The PDK used here is IHP SG13G2 with a modified .lib file: the timing, capacitance and power values were changed, while the .lef, .gds and wire RC files are unchanged. All results below are for the modified .lib, and differ from what the original PDK gives.

<file path="src/rtl/cronometro_pkg.sv">
`default_nettype none
// +----------------------------------------------------------------------------+
// | cronometro_pkg: shared types, digit map, limits and segment codes           |
// | Revision: 1.0                                                               |
// +----------------------------------------------------------------------------+
package cronometro_pkg;

  typedef enum logic [1:0] {
    IDLE  = 2'd0,
    RUN   = 2'd1,
    PAUSE = 2'd2
  } state_t;

  localparam int N_DIGITS = 8;
  localparam int D_CC0 = 0;
  localparam int D_CC1 = 1;
  localparam int D_SS0 = 2;
  localparam int D_SS1 = 3;
  localparam int D_MM0 = 4;
  localparam int D_MM1 = 5;
  localparam int D_HH0 = 6;
  localparam int D_HH1 = 7;

  localparam int LIM_CC = 99;
  localparam int LIM_SS = 59;
  localparam int LIM_MM = 59;
  localparam int LIM_HH = 99;

  localparam logic [6:0] SEG_0   = 7'h40;
  localparam logic [6:0] SEG_1   = 7'h79;
  localparam logic [6:0] SEG_2   = 7'h24;
  localparam logic [6:0] SEG_3   = 7'h30;
  localparam logic [6:0] SEG_4   = 7'h19;
  localparam logic [6:0] SEG_5   = 7'h12;
  localparam logic [6:0] SEG_6   = 7'h02;
  localparam logic [6:0] SEG_7   = 7'h78;
  localparam logic [6:0] SEG_8   = 7'h00;
  localparam logic [6:0] SEG_9   = 7'h10;
  localparam logic [6:0] SEG_OFF = 7'h7F;

  // Even digits are units (limit % 10), odd digits are tens (limit / 10).
  function automatic logic [3:0] digit_max(input int d);
    int lim;
    case (d)
      D_CC0, D_CC1: lim = LIM_CC;
      D_SS0, D_SS1: lim = LIM_SS;
      D_MM0, D_MM1: lim = LIM_MM;
      default:      lim = LIM_HH;
    endcase
    return ((d % 2) == 0) ? 4'(lim % 10) : 4'(lim / 10);
  endfunction

  // Returns {carry_out, next_digits}; carry_out flags the full rollover.
  function automatic logic [32:0] bcd_increment(input logic [31:0] cur);
    logic [31:0] nxt;
    logic        carry;
    nxt   = cur;
    carry = 1'b1;
    for (int d = 0; d < N_DIGITS; d++) begin
      if (carry) begin
        if (cur[4*d +: 4] == digit_max(d)) begin
          nxt[4*d +: 4] = 4'd0;
        end else begin
          nxt[4*d +: 4] = cur[4*d +: 4] + 4'd1;
          carry         = 1'b0;
        end
      end
    end
    return {carry, nxt};
  endfunction

endpackage : cronometro_pkg
`default_nettype wire

</file>
<file path="src/rtl/seg7_dec.sv">
`default_nettype none
// +----------------------------------------------------------------------------+
// | seg7_dec: BCD digit to active-low 7-segment code {g,f,e,d,c,b,a}            |
// | Revision: 1.0                                                               |
// +----------------------------------------------------------------------------+
module seg7_dec
  import cronometro_pkg::*;
(
  input  logic [3:0] i_bcd,
  output logic [6:0] o_seg
);

  always_comb begin
    o_seg = SEG_OFF;
    case (i_bcd)
      4'd0:    o_seg = SEG_0;
      4'd1:    o_seg = SEG_1;
      4'd2:    o_seg = SEG_2;
      4'd3:    o_seg = SEG_3;
      4'd4:    o_seg = SEG_4;
      4'd5:    o_seg = SEG_5;
      4'd6:    o_seg = SEG_6;
      4'd7:    o_seg = SEG_7;
      4'd8:    o_seg = SEG_8;
      4'd9:    o_seg = SEG_9;
      default: o_seg = SEG_OFF;
    endcase
  end

endmodule : seg7_dec
`default_nettype wire

</file>
<file path="src/rtl/cronometro_hx.sv">
`default_nettype none
// +----------------------------------------------------------------------------+
// | cronometro_hx: HH:MM:SS.CC stopwatch with start/stop/clear and 8x7 segments |
// | Revision: 1.0                                                               |
// +----------------------------------------------------------------------------+
module cronometro_hx
  import cronometro_pkg::*;
#(
  parameter int TICK_DIV = 500000
) (
  input  logic        clock,
  input  logic        reset,
  input  logic        btn_start_stop,
  input  logic        btn_clear,
  output logic [55:0] hx,
  output logic [31:0] bcd,
  output logic        running,
  output logic        wrap
);

  localparam int             PW          = $clog2(TICK_DIV + 1);
  localparam logic [PW-1:0]  c_PRESC_MAX = PW'(TICK_DIV - 1);

  logic          r_start_q;
  logic          r_clear_q;
  state_t        r_state;
  state_t        w_state_nxt;
  logic [PW-1:0] r_presc;
  logic [31:0]   r_bcd;
  logic          r_wrap;
  logic [55:0]   r_hx;
  logic [55:0]   w_seg;
  logic [32:0]   w_inc;
  logic          w_start_edge;
  logic          w_clear_edge;
  logic          w_tick;
  logic          w_running;
  logic          w_presc_clr;
  logic          w_presc_run;
  logic          w_digits_clr;

  always_ff @(posedge clock) begin
    if (reset) begin
      r_start_q <= 1'b0;
      r_clear_q <= 1'b0;
    end else begin
      r_start_q <= btn_start_stop;
      r_clear_q <= btn_clear;
    end
  end

  assign w_start_edge = btn_start_stop & ~r_start_q;
  assign w_clear_edge = btn_clear & ~r_clear_q;

  always_ff @(posedge clock) begin
    if (reset) begin
      r_state <= IDLE;
    end else begin
      r_state <= w_state_nxt;
    end
  end

  // In PAUSE a clear edge beats a simultaneous start edge.
  always_comb begin
    w_state_nxt = r_state;
    case (r_state)
      IDLE:    if (w_start_edge) w_state_nxt = RUN;
      RUN:     if (w_start_edge) w_state_nxt = PAUSE;
      PAUSE: begin
        if (w_clear_edge)      w_state_nxt = IDLE;
        else if (w_start_edge) w_state_nxt = RUN;
      end
      default: w_state_nxt = IDLE;
    endcase
  end

  always_comb begin
    w_running    = (r_state == RUN);
    w_digits_clr = (r_state == PAUSE) && w_clear_edge;
    w_presc_clr  = ((r_state == IDLE) && w_start_edge) || w_digits_clr;
    w_presc_run  = (r_state == RUN) && !w_start_edge;
  end

  assign w_tick = (r_state == RUN) && (r_presc == c_PRESC_MAX);

  // A pausing edge freezes the prescaler unless it coincides with a tick.
  always_ff @(posedge clock) begin
    if (reset) begin
      r_presc <= '0;
    end else if (w_presc_clr || w_tick) begin
      r_presc <= '0;
    end else if (w_presc_run) begin
      r_presc <= r_presc + PW'(1);
    end
  end

  assign w_inc = bcd_increment(r_bcd);

  always_ff @(posedge clock) begin
    if (reset) begin
      r_bcd  <= '0;
      r_wrap <= 1'b0;
    end else begin
      r_wrap <= w_tick & w_inc[32];
      if (w_digits_clr) begin
        r_bcd <= '0;
      end else if (w_tick) begin
        r_bcd <= w_inc[31:0];
      end
    end
  end

  for (genvar d = 0; d < N_DIGITS; d++) begin : g_dec
    seg7_dec u_dec (
      .i_bcd (r_bcd[4*d +: 4]),
      .o_seg (w_seg[7*d +: 7])
    );
  end

  always_ff @(posedge clock) begin
    if (reset) begin
      r_hx <= {N_DIGITS{SEG_0}};
    end else begin
      r_hx <= w_seg;
    end
  end

  assign hx      = r_hx;
  assign bcd     = r_bcd;
  assign running = w_running;
  assign wrap    = r_wrap;

endmodule : cronometro_hx
`default_nettype wire

</file>
<file path="config.mk">
export PLATFORM = ihp-sg13g2
export DESIGN_NAME = cronometro_hx
export DESIGN_NICKNAME = d
export VERILOG_FILES = /design/src/rtl/cronometro_pkg.sv /design/src/rtl/seg7_dec.sv /design/src/rtl/cronometro_hx.sv
export SDC_FILE = /design/constraint.sdc
export NUM_CORES = 1
export LEC_CHECK = 0
export BUFFER_PORTS_ARGS = -buffer_cell sg13g2_buf_2
export CORE_ASPECT_RATIO = 0.6
export CORE_MARGIN = 30
export CORE_UTILIZATION = 30
export CTS_CLUSTER_DIAMETER = 150
export DETAILED_ROUTE_END_ITERATION = 12
export GPL_TIMING_DRIVEN = 0
export LIB_FILES = /design/modified/sg13g2_stdcell_typ_1p20V_25C.lib
export SYNTH_ARGS = -nofsm -noshare
export SYNTH_HDL_FRONTEND = slang
export SYNTH_HIERARCHICAL = 1
export SYNTH_SLANG_ARGS = --single-unit
</file>
<file path="constraint.sdc">
create_clock -name clock -period 1 [get_ports clock]
set_clock_uncertainty 0.1 [all_clocks]
set_input_delay 0.15 -clock clock [delete_from_list [all_inputs] [get_ports clock]]
set_output_delay 0.15 -clock clock [all_outputs]
set_load 0.01 [all_outputs]
</file>
<file path="ihp-sg13g2_excerpts/config.mk">
# Some lines of ihp-sg13g2/config.mk
# The design's config.mk overrides what is set with ?=.
export DONT_USE_CELLS += \
sg13g2_lgcp_1 \
sg13g2_sighold \
sg13g2_slgcp_1 \
sg13g2_dfrbp_2
export IO_PLACER_V ?= Metal2
export IO_PLACER_H ?= Metal3
export MIN_ROUTING_LAYER    ?= Metal2
export MAX_ROUTING_LAYER    ?= Metal5
</file>
<file path="ihp-sg13g2_excerpts/tech.lef">
# Some lines of ihp-sg13g2/lef/sg13g2_tech.lef
LAYER Metal1
  TYPE ROUTING ;
  DIRECTION HORIZONTAL ;
  PITCH 0.42 ;
  WIDTH 0.16 ;
END Metal1
LAYER Metal2
  TYPE ROUTING ;
  DIRECTION VERTICAL ;
  PITCH 0.48 ;
  WIDTH 0.20 ;
END Metal2
LAYER Metal3
  TYPE ROUTING ;
  DIRECTION HORIZONTAL ;
  PITCH 0.42 ;
  WIDTH 0.20 ;
END Metal3
LAYER Metal4
  TYPE ROUTING ;
  DIRECTION VERTICAL ;
  PITCH 0.48 ;
  WIDTH 0.20 ;
END Metal4
LAYER Metal5
  TYPE ROUTING ;
  DIRECTION HORIZONTAL ;
  PITCH 0.42 ;
  WIDTH 0.20 ;
END Metal5
# Some lines of ihp-sg13g2/lef/sg13g2_stdcell.lef
SITE CoreSite
  CLASS CORE ;
  SIZE 0.48 BY 3.78 ;
END CoreSite
</file>
<file path="ihp-sg13g2_excerpts/setRC.tcl">
# Some lines of ihp-sg13g2/setRC.tcl
# Resistance in kohm and capacitance in pF, per um of wire. Final timing uses extracted values instead.
set_layer_rc -layer Metal2 -resistance 2.53519E-03 -capacitance 1.69121E-04
set_layer_rc -layer Metal3 -resistance 1.54329E-03 -capacitance 1.82832E-04
set_layer_rc -layer Metal4 -resistance 6.31424E-04 -capacitance 1.66454E-04
set_layer_rc -layer Metal5 -resistance 6.84051E-04 -capacitance 8.57431E-05
set_wire_rc -signal -resistance 2.07259E-03 -capacitance 1.73072E-04
set_wire_rc -clock -resistance 2.48603E-03 -capacitance 1.44812E-04
</file>
<file path="ihp-sg13g2_excerpts/modified/cells.lib">
/* modified .lib (not the original values) */
/* Excerpt of the modified library that the flow read. It holds, for a selection of cell families,
   the type with the most instances after synthesis of run 1. It also covers part of the worst setup
   path after layout of run 1. Some of that path's arcs have their delay table, with only the index
   points near the path's slews and loads. Further tables are examples, with their first few index
   points only. Everything else is left out. */
/* /design/modified/sg13g2_stdcell_typ_1p20V_25C.lib (modified) */
library (sg13g2_stdcell_typ_1p20V_25C) {
  delay_model : table_lookup;
  capacitive_load_unit (1,pf);
  leakage_power_unit : "1pW";
  time_unit : "1ns";
  voltage_unit : "1V";
  nom_voltage : 1.2;
  power_lut_template (POWER_7x7ds1) {
    variable_1 : input_transition_time;
    variable_2 : total_output_net_capacitance;
  }
  lu_table_template (TIMING_DELAY_7x7ds1) {
    variable_1 : input_net_transition;
    variable_2 : total_output_net_capacitance;
  }
  power_lut_template (passive_POWER_7x1ds1) {
    variable_1 : input_transition_time;
  }
  cell (sg13g2_a21oi_1) {
    area : 9.072;
    cell_leakage_power : 78.9891;
    pin (Y) {
      direction : "output";
      function : "!((A1*A2)+B1)";
      max_capacitance : 0.3;
      timing () {
        related_pin : "A2";
        timing_sense : negative_unate;
        timing_type : combinational;
        cell_fall (TIMING_DELAY_7x7ds1) {
          index_1 ("0.0186, 0.0966, 0.174");
          index_2 ("0.001, 0.0234, 0.039");
          values ( \
            "0.0266731, 0.0843282, 0.123374", \
            "0.0442404, 0.107106, 0.146476", \
            "0.0557881, 0.126833, 0.167788" \
          );
        }
      }
    }
    pin (A1) {
      direction : "input";
      capacitance : 0.00340573;
      rise_capacitance : 0.00337409;
      fall_capacitance : 0.00343737;
    }
    pin (A2) {
      direction : "input";
      capacitance : 0.00344592;
      rise_capacitance : 0.00349828;
      fall_capacitance : 0.00339357;
    }
    pin (B1) {
      direction : "input";
      capacitance : 0.00325247;
      rise_capacitance : 0.00333214;
      fall_capacitance : 0.0031728;
    }
  }
  cell (sg13g2_and2_1) {
    area : 9.072;
    cell_leakage_power : 130.73;
    pin (X) {
      direction : "output";
      function : "(A*B)";
      max_capacitance : 0.3;
      timing () {
        related_pin : "A";
        timing_sense : positive_unate;
        timing_type : combinational;
        cell_rise (TIMING_DELAY_7x7ds1) {
          index_1 ("0.0186, 0.0966, 0.174");
          index_2 ("0.001, 0.0234, 0.039");
          values ( \
            "0.0331487, 0.067541, 0.0893925", \
            "0.0492436, 0.0841225, 0.105936", \
            "0.0598055, 0.0950975, 0.117024" \
          );
        }
      }
    }
    pin (A) {
      direction : "input";
      capacitance : 0.00249171;
      rise_capacitance : 0.00249348;
      fall_capacitance : 0.00248993;
    }
    pin (B) {
      direction : "input";
      capacitance : 0.0024854;
      rise_capacitance : 0.00253771;
      fall_capacitance : 0.00243309;
    }
  }
  cell (sg13g2_buf_1) {
    area : 7.2576;
    cell_leakage_power : 93.7694;
    pin (X) {
      direction : "output";
      function : "A";
      max_capacitance : 0.3;
    }
    pin (A) {
      direction : "input";
      capacitance : 0.00178808;
      rise_capacitance : 0.00181126;
      fall_capacitance : 0.0017649;
    }
  }
  cell (sg13g2_buf_16) {
    area : 45.36;
    pin (X) {
      direction : "output";
      function : "A";
      max_capacitance : 4.8;
      timing () {
        related_pin : "A";
        timing_sense : positive_unate;
        timing_type : combinational;
        cell_fall (TIMING_DELAY_7x7ds1) {
          index_1 ("0.0186, 0.0966");
          index_2 ("0.001, 0.3744");
          values ( \
            "0.0429236, 0.0881008", \
            "0.0681068, 0.114164" \
          );
        }
      }
    }
    pin (A) {
      direction : "input";
      capacitance : 0.0134694;
      rise_capacitance : 0.0136953;
      fall_capacitance : 0.0132436;
    }
  }
  cell (sg13g2_dfrbpq_1) {
    area : 48.9888;
    cell_leakage_power : 423.728;
    pin (Q) {
      direction : "output";
      function : "IQ";
      max_capacitance : 0.3;
      timing () {
        related_pin : "CLK";
        timing_sense : non_unate;
        timing_type : rising_edge;
        cell_fall (TIMING_DELAY_7x7ds1) {
          index_1 ("0.0186, 0.0966, 0.174");
          index_2 ("0.039, 0.0648, 0.108");
          values ( \
            "0.221795, 0.273782, 0.360772", \
            "0.256259, 0.308218, 0.395071", \
            "0.279205, 0.331148, 0.417998" \
          );
        }
      }
    }
    pin (CLK) {
      direction : "input";
      capacitance : 0.0025758;
      rise_capacitance : 0.0027615;
      fall_capacitance : 0.00235916;
      internal_power () {
        rise_power (passive_POWER_7x1ds1) {
          index_1 ("0.0186, 0.0966");
          values ( \
            "0.0104945, 0.0101275" \
          );
        }
      }
    }
    pin (D) {
      direction : "input";
      capacitance : 0.00132025;
      rise_capacitance : 0.00131086;
      fall_capacitance : 0.00132964;
    }
    pin (RESET_B) {
      direction : "input";
      capacitance : 0.00473059;
      rise_capacitance : 0.00473983;
      fall_capacitance : 0.00472289;
    }
    ff (IQ,IQN) {
      clear : "RESET_B'";
      clocked_on : "CLK";
      next_state : "D";
    }
  }
  cell (sg13g2_inv_1) {
    area : 5.4432;
    cell_leakage_power : 94.5048;
    pin (Y) {
      direction : "output";
      function : "!(A)";
      max_capacitance : 0.3;
      timing () {
        related_pin : "A";
        timing_sense : negative_unate;
        timing_type : combinational;
        cell_rise (TIMING_DELAY_7x7ds1) {
          index_1 ("0.0966, 0.174, 0.3294");
          index_2 ("0.001, 0.0234");
          values ( \
            "0.0219084, 0.0700585", \
            "0.0272026, 0.0885665", \
            "0.0337975, 0.117198" \
          );
        }
      }
    }
    pin (A) {
      direction : "input";
      capacitance : 0.00341227;
      rise_capacitance : 0.00347385;
      fall_capacitance : 0.00335069;
    }
  }
  cell (sg13g2_mux2_1) {
    area : 18.144;
    cell_leakage_power : 263.583;
    pin (X) {
      direction : "output";
      function : "(!S*A0)+(S*A1)";
      max_capacitance : 0.3;
      timing () {
        related_pin : "A0";
        timing_sense : positive_unate;
        timing_type : combinational;
        cell_rise (TIMING_DELAY_7x7ds1) {
          index_1 ("0.0186, 0.0966, 0.174");
          index_2 ("0.001, 0.0234");
          values ( \
            "0.0419918, 0.0795274", \
            "0.0608677, 0.0985802", \
            "0.0737127, 0.1119" \
          );
        }
      }
    }
    pin (A0) {
      direction : "input";
      capacitance : 0.00230786;
      rise_capacitance : 0.0023431;
      fall_capacitance : 0.00227261;
    }
    pin (A1) {
      direction : "input";
      capacitance : 0.00239423;
      rise_capacitance : 0.00242933;
      fall_capacitance : 0.00235913;
    }
    pin (S) {
      direction : "input";
      capacitance : 0.00419176;
      rise_capacitance : 0.00423017;
      fall_capacitance : 0.00415334;
    }
  }
  cell (sg13g2_nand3_1) {
    area : 9.072;
    cell_leakage_power : 60.1575;
    pin (Y) {
      direction : "output";
      function : "!(A*B*C)";
      max_capacitance : 0.3;
      timing () {
        related_pin : "C";
        timing_sense : negative_unate;
        timing_type : combinational;
        cell_fall (TIMING_DELAY_7x7ds1) {
          index_1 ("0.0186, 0.0966, 0.174");
          index_2 ("0.001, 0.0234, 0.039");
          values ( \
            "0.0400058, 0.134759, 0.19981", \
            "0.058025, 0.156634, 0.222034", \
            "0.0699223, 0.175128, 0.241389" \
          );
        }
      }
    }
    pin (A) {
      direction : "input";
      capacitance : 0.00282217;
      rise_capacitance : 0.00285743;
      fall_capacitance : 0.00278692;
    }
    pin (B) {
      direction : "input";
      capacitance : 0.0029493;
      rise_capacitance : 0.00305261;
      fall_capacitance : 0.00284599;
    }
    pin (C) {
      direction : "input";
      capacitance : 0.00291959;
      rise_capacitance : 0.00303825;
      fall_capacitance : 0.00280093;
    }
  }
  cell (sg13g2_nor2b_1) {
    area : 9.072;
    cell_leakage_power : 113.324;
    pin (Y) {
      direction : "output";
      function : "!(A+!B_N)";
      max_capacitance : 0.3;
      timing () {
        related_pin : "A";
        timing_sense : negative_unate;
        timing_type : combinational;
        cell_rise (TIMING_DELAY_7x7ds1) {
          index_1 ("0.0186, 0.0966");
          index_2 ("0.001, 0.0234");
          values ( \
            "0.0226061, 0.107576", \
            "0.0372826, 0.13015" \
          );
        }
      }
      internal_power () {
        related_pin : "B_N";
        rise_power (POWER_7x7ds1) {
          index_1 ("0.0186, 0.0966");
          index_2 ("0.001, 0.0234, 0.039");
          values ( \
            "0.0065051, 0.00675447, 0.00673666", \
            "0.00635656, 0.00667575, 0.00681542" \
          );
        }
      }
    }
    pin (A) {
      direction : "input";
      capacitance : 0.00236802;
      rise_capacitance : 0.00242788;
      fall_capacitance : 0.00230816;
    }
    pin (B_N) {
      direction : "input";
      capacitance : 0.0018354;
      rise_capacitance : 0.00185987;
      fall_capacitance : 0.00181095;
    }
  }
  cell (sg13g2_o21ai_1) {
    area : 9.072;
    cell_leakage_power : 132.972;
    pin (Y) {
      direction : "output";
      function : "!((A1+A2)*B1)";
      max_capacitance : 0.3;
      timing () {
        related_pin : "A2";
        timing_sense : negative_unate;
        timing_type : combinational;
        cell_rise (TIMING_DELAY_7x7ds1) {
          index_1 ("0.0186, 0.0966, 0.174");
          index_2 ("0.001, 0.0234, 0.039");
          values ( \
            "0.0350903, 0.129818, 0.194242", \
            "0.0527384, 0.151195, 0.21583", \
            "0.0651252, 0.172077, 0.236974" \
          );
        }
      }
      internal_power () {
        related_pin : "B1";
        rise_power (POWER_7x7ds1) {
          index_1 ("0.0186, 0.0966");
          index_2 ("0.001, 0.0234");
          values ( \
            "0.00265826, 0.00346437", \
            "0.00241752, 0.00309389" \
          );
        }
      }
    }
    pin (A1) {
      direction : "input";
      capacitance : 0.00266352;
      rise_capacitance : 0.0027367;
      fall_capacitance : 0.00259035;
    }
    pin (A2) {
      direction : "input";
      capacitance : 0.00263907;
      rise_capacitance : 0.00278676;
      fall_capacitance : 0.00249139;
    }
    pin (B1) {
      direction : "input";
      capacitance : 0.00253561;
      rise_capacitance : 0.0026067;
      fall_capacitance : 0.00246452;
    }
  }
  cell (sg13g2_or2_1) {
    area : 9.072;
    cell_leakage_power : 104.554;
    pin (X) {
      direction : "output";
      function : "(A+B)";
      max_capacitance : 0.3;
    }
    pin (A) {
      direction : "input";
      capacitance : 0.00232062;
      rise_capacitance : 0.00231174;
      fall_capacitance : 0.0023295;
    }
    pin (B) {
      direction : "input";
      capacitance : 0.00215929;
      rise_capacitance : 0.00220802;
      fall_capacitance : 0.00211055;
    }
  }
  cell (sg13g2_or4_1) {
    area : 14.5152;
    pin (X) {
      direction : "output";
      function : "(A+B+C+D)";
      max_capacitance : 0.3;
      timing () {
        related_pin : "D";
        timing_sense : positive_unate;
        timing_type : combinational;
        cell_fall (TIMING_DELAY_7x7ds1) {
          index_1 ("0.0966, 0.174");
          index_2 ("0.001, 0.0234");
          values ( \
            "0.10994, 0.16741", \
            "0.125762, 0.183495" \
          );
        }
      }
    }
    pin (A) {
      direction : "input";
      capacitance : 0.00243258;
      rise_capacitance : 0.00244496;
      fall_capacitance : 0.0024202;
    }
    pin (B) {
      direction : "input";
      capacitance : 0.00234732;
      rise_capacitance : 0.00238032;
      fall_capacitance : 0.00231434;
    }
    pin (C) {
      direction : "input";
      capacitance : 0.00231653;
      rise_capacitance : 0.00236445;
      fall_capacitance : 0.00226861;
    }
    pin (D) {
      direction : "input";
      capacitance : 0.00223935;
      rise_capacitance : 0.00233738;
      fall_capacitance : 0.00214133;
    }
  }
  cell (sg13g2_tiehi) {
    area : 7.2576;
    cell_leakage_power : 38.9043;
    pin (L_HI) {
      direction : "output";
      function : "1";
    }
  }
  cell (sg13g2_xnor2_1) {
    area : 14.5152;
    cell_leakage_power : 153.866;
    pin (Y) {
      direction : "output";
      function : "!(A^B)";
      max_capacitance : 0.3;
      timing () {
        related_pin : "A";
        timing_sense : non_unate;
        timing_type : combinational;
        cell_rise (TIMING_DELAY_7x7ds1) {
          index_1 ("0.0186, 0.0966, 0.174");
          index_2 ("0.001, 0.0234, 0.039");
          values ( \
            "0.0310058, 0.106257, 0.157518", \
            "0.0467045, 0.124592, 0.176061", \
            "0.0564569, 0.140429, 0.192343" \
          );
        }
      }
    }
    pin (A) {
      direction : "input";
      capacitance : 0.00545314;
      rise_capacitance : 0.00548533;
      fall_capacitance : 0.00542094;
    }
    pin (B) {
      direction : "input";
      capacitance : 0.00493566;
      rise_capacitance : 0.00495632;
      fall_capacitance : 0.004915;
    }
  }
}
</file>
Results with the modified .lib:
======== Cells and area after synthesis of run 1, for the excerpt's cell types ========
instances and area
  library cell      count  area (um^2)
  dfrbpq_1          112    5486.7
  nor2b_1           67     607.8
  o21ai_1           48     435.5
  inv_1             43     234.1
  nand3_1           38     344.7
  a21oi_1           28     254.0
  and2_1            22     199.6
  buf_1             21     152.4
  mux2_1            15     272.2
  xnor2_1           14     203.2
  or2_1             11     99.8
  or4_1             9      130.6
  buf_16            3      136.1
  tiehi             1      7.3
  other types (25)  291    3200.0
  all cells         723    11763.9

======== Cell delays on the worst setup path of the routed design of run 1 ========
With extracted wires. A load is pins plus wire; the timer also models wire resistance, so a delay can differ from the table's value at that load.
launch
  path kind ............................... reg2reg
  clock arrival at the launching flip-flop .. 0.1739 ns
arcs
  library cell  timing arc  transitions   input wire delay (ns)  input slew (ns)  fanout  load (pF)  arc delay (ns)  arrival at the output (ns)
  dfrbpq_1      CLK -> Q    rise -> fall  0.0000                 0.0173           7       0.0394     0.2215          0.3954
  inv_1         A -> Y      fall -> rise  0.0007                 0.1144           4       0.0138     0.0523          0.4484
  nand3_1       C -> Y      rise -> fall  0.0001                 0.0437           3       0.0178     0.1176          0.5661
  or4_1         D -> X      fall -> fall  0.0004                 0.1258           2       0.0118     0.1437          0.7102
  buf_8         A -> X      fall -> fall  0.0002                 0.0460           2       0.0204     0.0563          0.7667
  buf_16        A -> X      fall -> fall  0.0004                 0.0162           4       0.0246     0.0450          0.8120
  buf_16        A -> X      fall -> fall  0.0003                 0.0139           2       0.0198     0.0436          0.8559
  buf_16        A -> X      fall -> fall  0.0004                 0.0133           5       0.0369     0.0454          0.9017
  buf_16        A -> X      fall -> fall  0.0005                 0.0152           4       0.0192     0.0440          0.9462
  o21ai_1       A2 -> Y     fall -> rise  0.0004                 0.0132           1       0.0062     0.0558          1.0024
  a21oi_1       A2 -> Y     rise -> fall  0.0001                 0.0581           1       0.0096     0.0587          1.0612
at the end point
  arrival time ............................ 1.0613 ns
  required time ........................... 0.9655 ns
  path slack .............................. -0.0958 ns

Results with the modified .lib:
==> impl_results.md, run 1 <==
- Outcome: finished with violations
- Failing checks: max-fanout violations, negative setup slack
- Worst setup path category: flip-flop to flip-flop
- YS warnings: 11
- Commonest register cell after synthesis: dfrbpq_1
- Clock latency at the later pin of the worst-skew pair: 0.18 ns
- Vias in the first global route: 5719
- Hpwl dp: 19610 µm
- TritonRoute pass-1 iters: 4
- Vias per Instance: 5.271
- Clk slew on worst S/H paths: 0.02 ns
- Share of cells above drive strength 1: 0.2441
- Routed vias: 5550
- Final Hold Vio Count: 0
- Worst r2r src: bcd[1]$_SDFFE_PP0P_
- Core Rows: 40
- Die Span X: 315.7 µm
- Setup violations, final: 25
- CTS H-tree lvls: 4
- Critical Path Source Type: flip-flop
- Crit path from: bcd[1]$_SDFFE_PP0P_
- DRC violations left: 0
- Area growth syn-to-layout: 32.06%
- CTS Buf Count: 17
- Fmax: 912.6 MHz
- Grt total ovfl: 0
- Worst path buffer plus inverter count: 6
- RePlAce Congestion: 0.5068
- Final worst-path cycle share: 1.096
- Number of max-cap violations: 0
- Hold Path Origin: reset
- # clock sinks: 112
- CP endpoint kind: flip-flop
- PortBufs: 92
- Critical Path Max Stage Delay: 0.22 ns
- Post-Route WL: 25640 µm
- CTS tree: done
- Minimum clock period: 1.096 ns
- VDD IR-drop max: 19.92 mV
- Mean Syn Cell Area: 16.27 µm²
- Cell Area, Placed: 0.01377 mm²
- Sequential-to-total area share from yosys stat: 0.4664
- Synth Cell Area: 0.01176 mm²
- Worst EP required: 0.97 ns
- CTS Root Cell: buf_8
- Die Ht: 213.4 µm
- Core Box Area: 0.03861 mm²
- Place WS: -0.3124 ns
- Slew Limit Headroom: 0.9132
- Starting Density: 0.3047
- Final total power: 10300 µW
- WP data arrival: 1.06 ns
- Routed wire per std cell: 24.35 µm
- # diodes: 0
- Initial DRC count: 261
- Final Max Slew Viols: 0
- RSZ-0062 raised after global routing: true
- Die area: 0.06736 mm²
- Final nets: 1044
- Power density over the cells: 662.8 mW/mm²
- Initial antenna violation count: 0
- GRT Resource Usage Total: 0.04980
- Family with the most delay on the worst path: buffers and inverters
- Top cell by count, worst path: buf_16
- Fillers: 2429
- Pin count of the biggest net entering global routing: 17
- Crit-path cells: inv_1, nand3_1, or4_1, buf_8, buf_16, buf_16, buf_16, buf_16, o21ai_1, a21oi_1
- Global-route wire length before repair: 38520 µm
- Tapcell Cnt: 0
- Crit Path Max Fanout: 7
- IO Pins: 94
- Hold crit path type: primary input to flip-flop
- Synth cell types: 39
- Slowest cell on crit path: dfrbpq_1
- Leakage power: 1.066 µW
- Worst-Margin Slew: 0.2177 ns
- Antenna Nets Post-Route: 0
- Final Cell Area: 0.01554 mm²
- Clk buf depth: 2
- WHS: 0.04157 ns
- Register bit total from synthesis: 112
- Worst setup margin: -0.09580 ns
- Syn Inst Count: 723
- Max-fanout violation count: 1
## flip-flops by register name, summed over array words and instances (netlist names)
| register | flops |
|---|---|
| bcd | 32 |
| hx | 56 |
| r_clear_q | 1 |
| r_presc | 19 |
| r_start_q | 1 |
| r_state | 2 |
| wrap | 1 |
## Yosys cell counts (3+ instances only)
master	count	area (µm²)
dfrbpq_1	112	5487
nand3_1	38	344.7
a21oi_1	28	254.0
and2_1	22	199.6
nand2b_2	5	72.58
nand4_1	21	228.6
nand2_1	31	225.0
nor4_1	8	87.09
nor2_2	4	43.55
or2_1	11	99.79
inv_1	43	234.1
a22oi_1	17	184.4
or4_1	9	130.6
mux2_1	15	272.2
nor3_1	13	117.9
nand2_2	6	65.32
xnor2_1	14	203.2
xor2_1	9	130.6
nor2_1	64	464.5
buf_1	21	152.4
buf_8	18	424.6
o21ai_1	48	435.5
nand3b_1	11	139.7
or3_1	7	88.91
nor4_2	8	174.2
a21oi_2	4	58.06
buf_4	7	101.6
nor2b_1	67	607.8
buf_2	10	90.72
or2_2	6	65.32
a21o_1	5	63.50
buf_16	3	136.1
nand2b_1	29	263.1
## where the power goes
group / switching [µW] / internal [µW]
Sequential: 6.57 / 5760
Clock: 1200 / 3050
Combinational: 171 / 107
## cell type report
type | instances | area (µm²) | area share
repair buffers | 188 | 1898 | 0.1222
clock buffers | 32 | 858.2 | 0.05524
plain buffers | 58 | 936.2 | 0.06026
multi-input cells | 508 | 5282 | 0.3400
flip-flops and latches | 112 | 5516 | 0.3550
inverters | 43 | 234.1 | 0.01506
tie cells | 112 | 812.9 | 0.05232
## metal layers
| layer | vias to the layer above | routed length, µm | track usage |
|---|---|---|---|
| Metal5 | - | 7 | 0 |
| Metal2 | 2419 | 13180 | 0.1121 |
| Metal4 | 2 | 434 | 0.0003825 |
| Metal3 | 91 | 12030 | 0.08883 |
| Metal1 | 3038 | - | - |
## cells by family after synthesis
family	after synthesis	share of synthesized area
and+or+nand+nor	367	0.2988
DFF	112	0.4664
AOI/OAI and AO/OA	103	0.08585
buffers and inverters	102	0.09686
xor gates and xnor gates	23	0.02838
muxes	15	0.02314
other	1	0.0006169
## layout by cell type (no fill, tap or decap), types with 21 or more instances in the layout
cell type  instances
o21ai_1           48
tiehi            112
nand2b_1          28
dfrbpq_1          96
nand3_1           38
inv_1             43
nor2_1            60
nand4_1           21
nand2_1           30
a21oi_1           26
buf_1             94
buf_8             24
buf_2            120
and2_1            22
nor2b_1           64
buf_16            25
## path summary, 6_finish.rpt
kind,end,slack (ns),depth (start not counted)
max reg2reg,bcd[13]$_SDFFE_PP0P_,-0.1,10
min reg2reg,r_presc[4]$_SDFFE_PP0P_,0.16,2
min,wrap$_SDFF_PP0_,0.04,4
max,bcd[13]$_SDFFE_PP0P_,-0.1,10
## tightest hold or removal path, cell delays in order
cell and delay [ns]:
buf_1 0.06, inv_1 0.02, nand3_1 0.03, nor4_2 0.02
## timing repair
item / in CTS / in global routing
endpoints found under the hold margin: 2 / 0
hold buffers: 2 / 0
setup buffers: 41 / 7
gates resized for setup: 68 / 35
pin swaps: 27 / 25
cloned: 0 / 0
endpoints found under the setup margin: 50 / 40
## through the flow
step                  util  TNS (ns)  std cells
floorplan                -         0        834
detailed placement  0.3566    -9.894        976
global placement    0.3472    -1.520        926
finish              0.4024    -1.124       1053
CTS                 0.3974   -0.9956       1048
global route        0.4024    -3.347       1053
No activity file was read; power rests on OpenSTA's default activity.
==> run 2: changes to the inputs <==
--- a/config.mk
+++ b/config.mk
@@ -8,5 +8,5 @@
 export BUFFER_PORTS_ARGS = -buffer_cell sg13g2_buf_2
 export CORE_ASPECT_RATIO = 0.6
-export CORE_MARGIN = 30
+export CORE_MARGIN = 18
 export CORE_UTILIZATION = 30
 export CTS_CLUSTER_DIAMETER = 150
==> constraint.sdc (replaced) <==
create_clock -name clock -period 1 [get_ports clock]
set_clock_uncertainty 0.1 [all_clocks]
set_input_delay 0.05 -clock clock [delete_from_list [all_inputs] [get_ports clock]]
set_output_delay 0.05 -clock clock [all_outputs]
set_load 0.01 [all_outputs]
Results with the modified .lib:
==> run 2 against run 1 <==
Against the previous run: the run still ends with max-fanout violations, negative setup slack unresolved; die area down 18%; first-iteration DRC count up 34%; sequential share of layout area down 0.55 points; global-route usage up 0.75 points; sequential power about the same; critical path type unchanged; utilization up 0.68 points; clock-buffer cell count unchanged; clock power about the same; critical endpoint is now bcd[25]$_SDFFE_PP0P_; critical path depth up 1; fmax down 0.50%.
==> impl_results.md, run 2 (synthesized netlist as in run 1, its figures left out) <==
- Outcome: finished with violations
- Failing checks: max-fanout violations, negative setup slack
- CTS H-tree lvls: 4 (unchanged)
- Global-route wire length before repair: 37140 µm (-3.6%)
- Leakage power: 1.058 µW (-0.76%)
- Core Rows: 40 (unchanged)
- VDD IR-drop max: 13.85 mV (-30%)
- PortBufs: 92 (unchanged)
- CTS tree: done
- Final worst-path cycle share: 1.101 (+0.005526)
- Vias per Instance: 5.269 (about the same)
- Vias in the first global route: 5704 (-0.26%)
- Commonest cells after routing, fill and taps aside: 117 x buf_2, 112 x tiehi, 101 x buf_1
- Die area: 0.05524 mm² (-18%)
- Pin count of the biggest net entering global routing: 17 (unchanged)
- Wl on Metal2: 13100 µm (-0.57%)
- Critical Path Source Type: flip-flop
- CTS Root Cell: buf_8
- Core Box Area: 0.03861 mm² (unchanged)
- Number of max-cap violations: 0 (unchanged)
- Final Hold Vio Count: 0 (unchanged)
- Max FFs per register: 56 (unchanged)
- Slew Limit Headroom: 0.9117 (-0.001438)
- Initial DRC count: 351 (+34%)
- Setup violations, final: 22 (-12%)
- Antenna Nets Post-Route: 0 (unchanged)
- Minimum clock period: 1.101 ns (+0.005526 ns)
- Final total power: 10360 µW (+0.59%)
- Grt total ovfl: 0 (unchanged)
- Initial antenna violation count: 0 (unchanged)
- Share of cells above drive strength 1: 0.2606 (+0.01652)
- TritonRoute pass-1 iters: 4 (unchanged)
- Clock latency at the later pin of the worst-skew pair: 0.18 ns (about the same)
- Routed vias: 5601 (+0.92%)
- # diodes: 0 (unchanged)
- DRC violations left: 0 (unchanged)
- Fillers: 2422 (-0.29%)
- Final setup TNS: -1.202 ns (-0.07802 ns)
- CTS Buf Count: 17 (unchanged)
- Hold crit path type: primary input to flip-flop
- Final Max Slew Viols: 0 (unchanged)
- Clk buf depth: 2 (unchanged)
- Post-Route WL: 24730 µm (-3.5%)
- Worst EP required: 0.96 ns (about the same)
- Final nets: 1054 (+0.96%)
- Place WS: -0.2810 ns (+0.03144 ns)
- Fin util: 0.4092 (+0.006814)
- Max-fanout violation count: 1 (unchanged)
- CP endpoint kind: flip-flop
- Worst-Margin Slew: 0.2213 ns (+0.003605 ns)
- Hpwl dp: 18570 µm (-5.3%)
- Top layer used by detailed routing: Metal4
- Clk slew on worst S/H paths: 0.02 ns (about the same)
- Starting Density: 0.3047 (unchanged)
- RSZ-0062 raised after global routing: true
- Power density over the cells: 655.6 mW/mm² (-1.1%)
- Commonest non-fill, non-tap cell in the layout: buf_2
- WP data arrival: 1.07 ns (about the same)
- Die Ht: 189.4 µm (-11%)
- Area growth syn-to-layout: 34.30%
- IO Pins: 94 (unchanged)
- RePlAce Congestion: 0.4524 (-11%)
- Fmax: 908.0 MHz (-0.50%)
- GRT Resource Usage Total: 0.05732 (+0.007528)
- # clock sinks: 112 (unchanged)
- Worst setup path category: flip-flop to flip-flop
- Die Span X: 291.7 µm (-7.6%)
- Metal3 WL: 11300 µm (-6.0%)
- Tapcell Cnt: 0 (unchanged)
- Worst setup margin: -0.1013 ns (-0.005526 ns)
- Metal4 WL post-DR: 330 µm (-24%)
- Crit Path Max Fanout: 7 (unchanged)
- Routed wire per std cell: 23.27 µm (-4.5%)
==> run 2: cell types whose count changed in the layout (fill, tap and decap cells not counted), sizes merged <==
cell,delta
dlygate4sd3,+1
buf,+9
==> run 2: area by class of cell <==
type                    count  area (µm²)  area share
repair buffers            199        2041      0.1292
plain buffers              57       985.2     0.06236
clock buffers              32       858.2     0.05432
inverters                  43       234.1     0.01481
multi-input cells         508        5345      0.3383
flip-flops and latches    112        5523      0.3496
tie cells                 112       812.9     0.05145
==> run 2: worst paths after layout <==
check                           slack, ns  cells past startpoint                        to                startpoint
worst min-delay path                 0.10                      5           wrap$_SDFF_PP0_                     reset
worst max register to register      -0.10                     11      bcd[25]$_SDFFE_PP0P_       bcd[2]$_SDFFE_PP0P_
worst min register to register       0.15                      2  r_presc[17]$_SDFFE_PP0P_  r_presc[17]$_SDFFE_PP0P_
worst max-delay path                -0.10                     11      bcd[25]$_SDFFE_PP0P_       bcd[2]$_SDFFE_PP0P_
==> run 2: layer usage <==
layer	vias to the layer above	global-route usage
Metal5	-	0
Metal4	0	0.0001563
Metal3	77	0.1011
Metal2	2461	0.1309
Metal1	3063	-
==> run 2: what timing repair did <==
action / 4_1_cts / 5_1_grt
pin swaps: 33 / 45
setup endpoints to repair: 50 / 42
setup buffers: 32 / 27
gates resized for setup: 56 / 74
hold endpoints to repair: 6 / 0
hold buffers: 3 / 0
==> run 2: worst max-delay path, cell delays in order (launching register included) <==
cell and delay (ns):
dfrbpq_1 0.16, buf_2 0.07, nor2b_1 0.05, nand3_1 0.11, or4_1 0.15, buf_8 0.06, buf_16 0.05, buf_16 0.04
buf_16 0.05, buf_1 0.05, o21ai_1 0.06, a21oi_1 0.05
==> run 2: power by group <==
part	total, µW	internal, µW	switching (µW)
Combinational	327	149	178
Sequential	5770	5760	6.12
Clock	4270	3050	1210
Total	10400	8960	1390
==> run 2: stage by stage <==
step / hold WS, ns / instances / area (µm²)
after floorplan: 0.01584 / 834 / 12570
after global placement: 0.06397 / 926 / 13410
after detailed placement: 0.06527 / 976 / 13770
after CTS: 0.1072 / 1042 / 15220
after global routing: 0.1086 / 1063 / 15800
final: 0.1010 / 1063 / 15800
==> run 3: changes to the inputs <==
- clock period: 1 -> 1.15 ns (I/O delays scaled with it)
Results with the modified .lib:
==> run 3 against run 2 <==
Against the previous run: sequential share of layout area is 2.2 points higher; combinational power is 30% lower; the run ends with max-fanout violations unresolved; hold slack worse by 0.0080 ns; critical path type unchanged; first-iteration DRC count is 14% lower; highest routed layer unchanged; register-to-register slack better by 0.16 ns; via count is 3.3% lower; routed wire length is 5.0% lower; power is 16% lower; fmax is 0.62% higher; final cell count is 4.8% lower; largest cell class unchanged.
==> impl_results.md, run 3 (synthesized netlist as in run 1, its figures left out) <==
- Vias in the first global route: 5630 (-1.3%)
- Failing checks: max-fanout violations
- # diodes: 0 (unchanged)
- Clock latency at the later pin of the worst-skew pair: 0.18 ns (about the same)
- WHS: 0.09304 ns (-0.007969 ns)
- R2r worst-path depth: 10 (-1)
- # clock sinks: 112 (unchanged)
- R2r endpoint: bcd[27]$_SDFFE_PP0P_
- Die area: 0.05524 mm² (unchanged)
- Final Hold Vio Count: 0 (unchanged)
- Minimum clock period: 1.094 ns (-0.006833 ns)
- PortBufs: 92 (unchanged)
- Routed wire per std cell: 23.23 µm (-0.18%)
- Power density over the cells: 589.6 mW/mm² (-10%)
- Flop2flop setup slack: 0.06 ns (+0.16 ns)
- Share of cells above drive strength 1: 0.2115 (-0.04912)
- Final Max Slew Viols: 0 (unchanged)
- Hold crit path type: primary input to flip-flop
- Outcome: finished with violations
- CTS Buf Count: 17 (unchanged)
- IO Pins: 94 (unchanged)
- Final worst-path cycle share: 0.9517 (-0.1496)
- Wl on Metal2: 11920 µm (-9.0%)
- CTS Root Cell: buf_8
- Pin count of the biggest net entering global routing: 17 (unchanged)
- Hold Path Origin: reset
- Worst EP required: 1.11 ns (+0.15 ns)
- Fillers: 2500 (+3.2%)
- Max-fanout violation count: 1 (unchanged)
- Final nets: 1018 (-3.4%)
- Multi-input logic area: 0.005173 mm² (-3.2%)
- Register area: 0.005503 mm² (-0.36%)
- Critical Path Max Stage Delay: 0.16 ns (about the same)
- Global-route wire length before repair: 36760 µm (-1.0%)
- Area growth syn-to-layout: 25.77%
- RePlAce Congestion: 0.4578 (+1.2%)
- GRT Resource Usage Total: 0.05653 (-0.0007938)
- Grt total ovfl: 0 (unchanged)
- Hold path depth: 5 (unchanged)
- Slowest cell on crit path: dfrbpq_1
- Crit-path cells: buf_8, nor2b_1, nand4_1, or4_1, buf_4, buf_8, buf_8, buf_4, o21ai_1, nand4_1
- Starting Density: 0.3047 (unchanged)
- Core Rows: 40 (unchanged)
- Crit Path Max Fanout: 8 (+1)
- Commonest cells after routing, fill and taps aside: 112 x buf_2, 112 x tiehi, 103 x dfrbpq_1
- WP data arrival: 1.05 ns (-0.02 ns)
- DRC violations left: 0 (unchanged)
- Final total power: 8724 µW (-16%)
- Die Ht: 189.4 µm (unchanged)
- Critical Path Source Type: flip-flop
- Core Box Area: 0.03861 mm² (unchanged)
- Metal3 WL: 11100 µm (-1.8%)
- Clk buf depth: 2 (unchanged)
- Worst r2r src: r_presc[15]$_SDFFE_PP0P_
- Clk slew on worst S/H paths: 0.02 ns (about the same)
- Tapcell Cnt: 0 (unchanged)
- Worst-Margin Slew: 0.2285 ns (+0.007172 ns)
- CTS tree: done
- Routed vias: 5414 (-3.3%)
- Post-Route WL: 23500 µm (-5.0%)
- Initial antenna violation count: 0 (unchanged)
- Antenna Nets Post-Route: 0 (unchanged)
- Hold Path End: wrap$_SDFF_PP0_
- Metal4 WL post-DR: 479 µm (+45%)
- TritonRoute pass-1 iters: 4 (unchanged)
- Leakage power: 1.080 µW (+2.1%)
- Initial DRC count: 302 (-14%)
- Crit path from: r_presc[15]$_SDFFE_PP0P_
- Die Span X: 291.7 µm (unchanged)
- CTS H-tree lvls: 4 (unchanged)
- Number of max-cap violations: 0 (unchanged)
- Worst setup path category: flip-flop to flip-flop
- Max FFs per register: 56 (unchanged)
- CP endpoint kind: flip-flop
- Fin util: 0.3832 (-0.02599)
- Setup violations, final: 0 (-100%)
- Vias per Instance: 5.350 (+1.5%)
- Top cell by count, worst path: buf_8
- VDD IR-drop max: 14.13 mV (+2.0%)
- Slew Limit Headroom: 0.9089 (-0.002860)
- Fmax: 913.7 MHz (+0.62%)
- Hpwl dp: 18610 µm (+0.21%)
- RSZ-0062 raised after global routing: true
==> run 3: through the flow <==
step / instance area (µm²) / std cells / setup WS, ns / setup TNS (ns)
2_1_floorplan: 12570 / 834 / 0.1453 / 0
3_3_place_gp: 13400 / 926 / -0.007728 / -0.007728
3_5_place_dp: 13770 / 976 / -0.1471 / -2.419
4_1_cts: 14650 / 1002 / 0.004973 / 0
5_1_grt: 14800 / 1012 / -0.005249 / -0.006887
6_report: 14800 / 1012 / 0.05551 / 0
==> run 3: worst max path at each step <==
stage	end	slack, ns	depth (start not counted)
6_report	bcd[27]$_SDFFE_PP0P_	0.06	10
5_1_grt	bcd[24]$_SDFFE_PP0P_	-0.005	7
4_1_cts	r_presc[15]$_SDFFE_PP0P_	0.005	10
3_5_place_dp	bcd[27]$_SDFFE_PP0P_	-0.15	9
3_3_place_gp	wrap$_SDFF_PP0_	-0.008	6
2_1_floorplan	bcd[24]$_SDFFE_PP0P_	0.15	6
==> run 3: worst max-delay path: cells and delay by family (launching register included) <==
kind            cells  cell delay (ns)
buf+inv             5             0.28
simple gates        4             0.38
compound gates      1             0.06
flops               1             0.16
==> run 3: timing repair <==
| action | 4_1_cts | 5_1_grt |
|---|---|---|
| resized for setup | 9 | 25 |
| pin swaps | 4 | 11 |
| setup buffers | 6 | 10 |
| endpoints found under the hold margin | 5 | 0 |
| hold buffers | 3 | 0 |
| setup endpoints to repair | 30 | 35 |
==> run 3: cell type report <==
cell class / count / share of cell area
repair buffers: 161 / 0.09552
tie cells: 112 / 0.05494
plain buffers: 59 / 0.06156
flip-flops and latches: 112 / 0.3719
inverters: 43 / 0.01582
multi-input cells: 508 / 0.3496
clock buffers: 17 / 0.05064
==> run 3: per-layer routing <==
layer   global-route usage  up-vias  share of wire
Metal1                   -     2973              -
Metal2              0.1278     2354           0.51
Metal3              0.1008       87           0.47
Metal4                   0        0          0.020
Metal5                   0        -              0
==> run 3: power breakdown <==
| part | internal, µW | switching, µW |
|---|---|---|
| clock | 2480 | 1000 |
| sequential | 5010 | 4.86 |
| combinational | 83.1 | 145 |
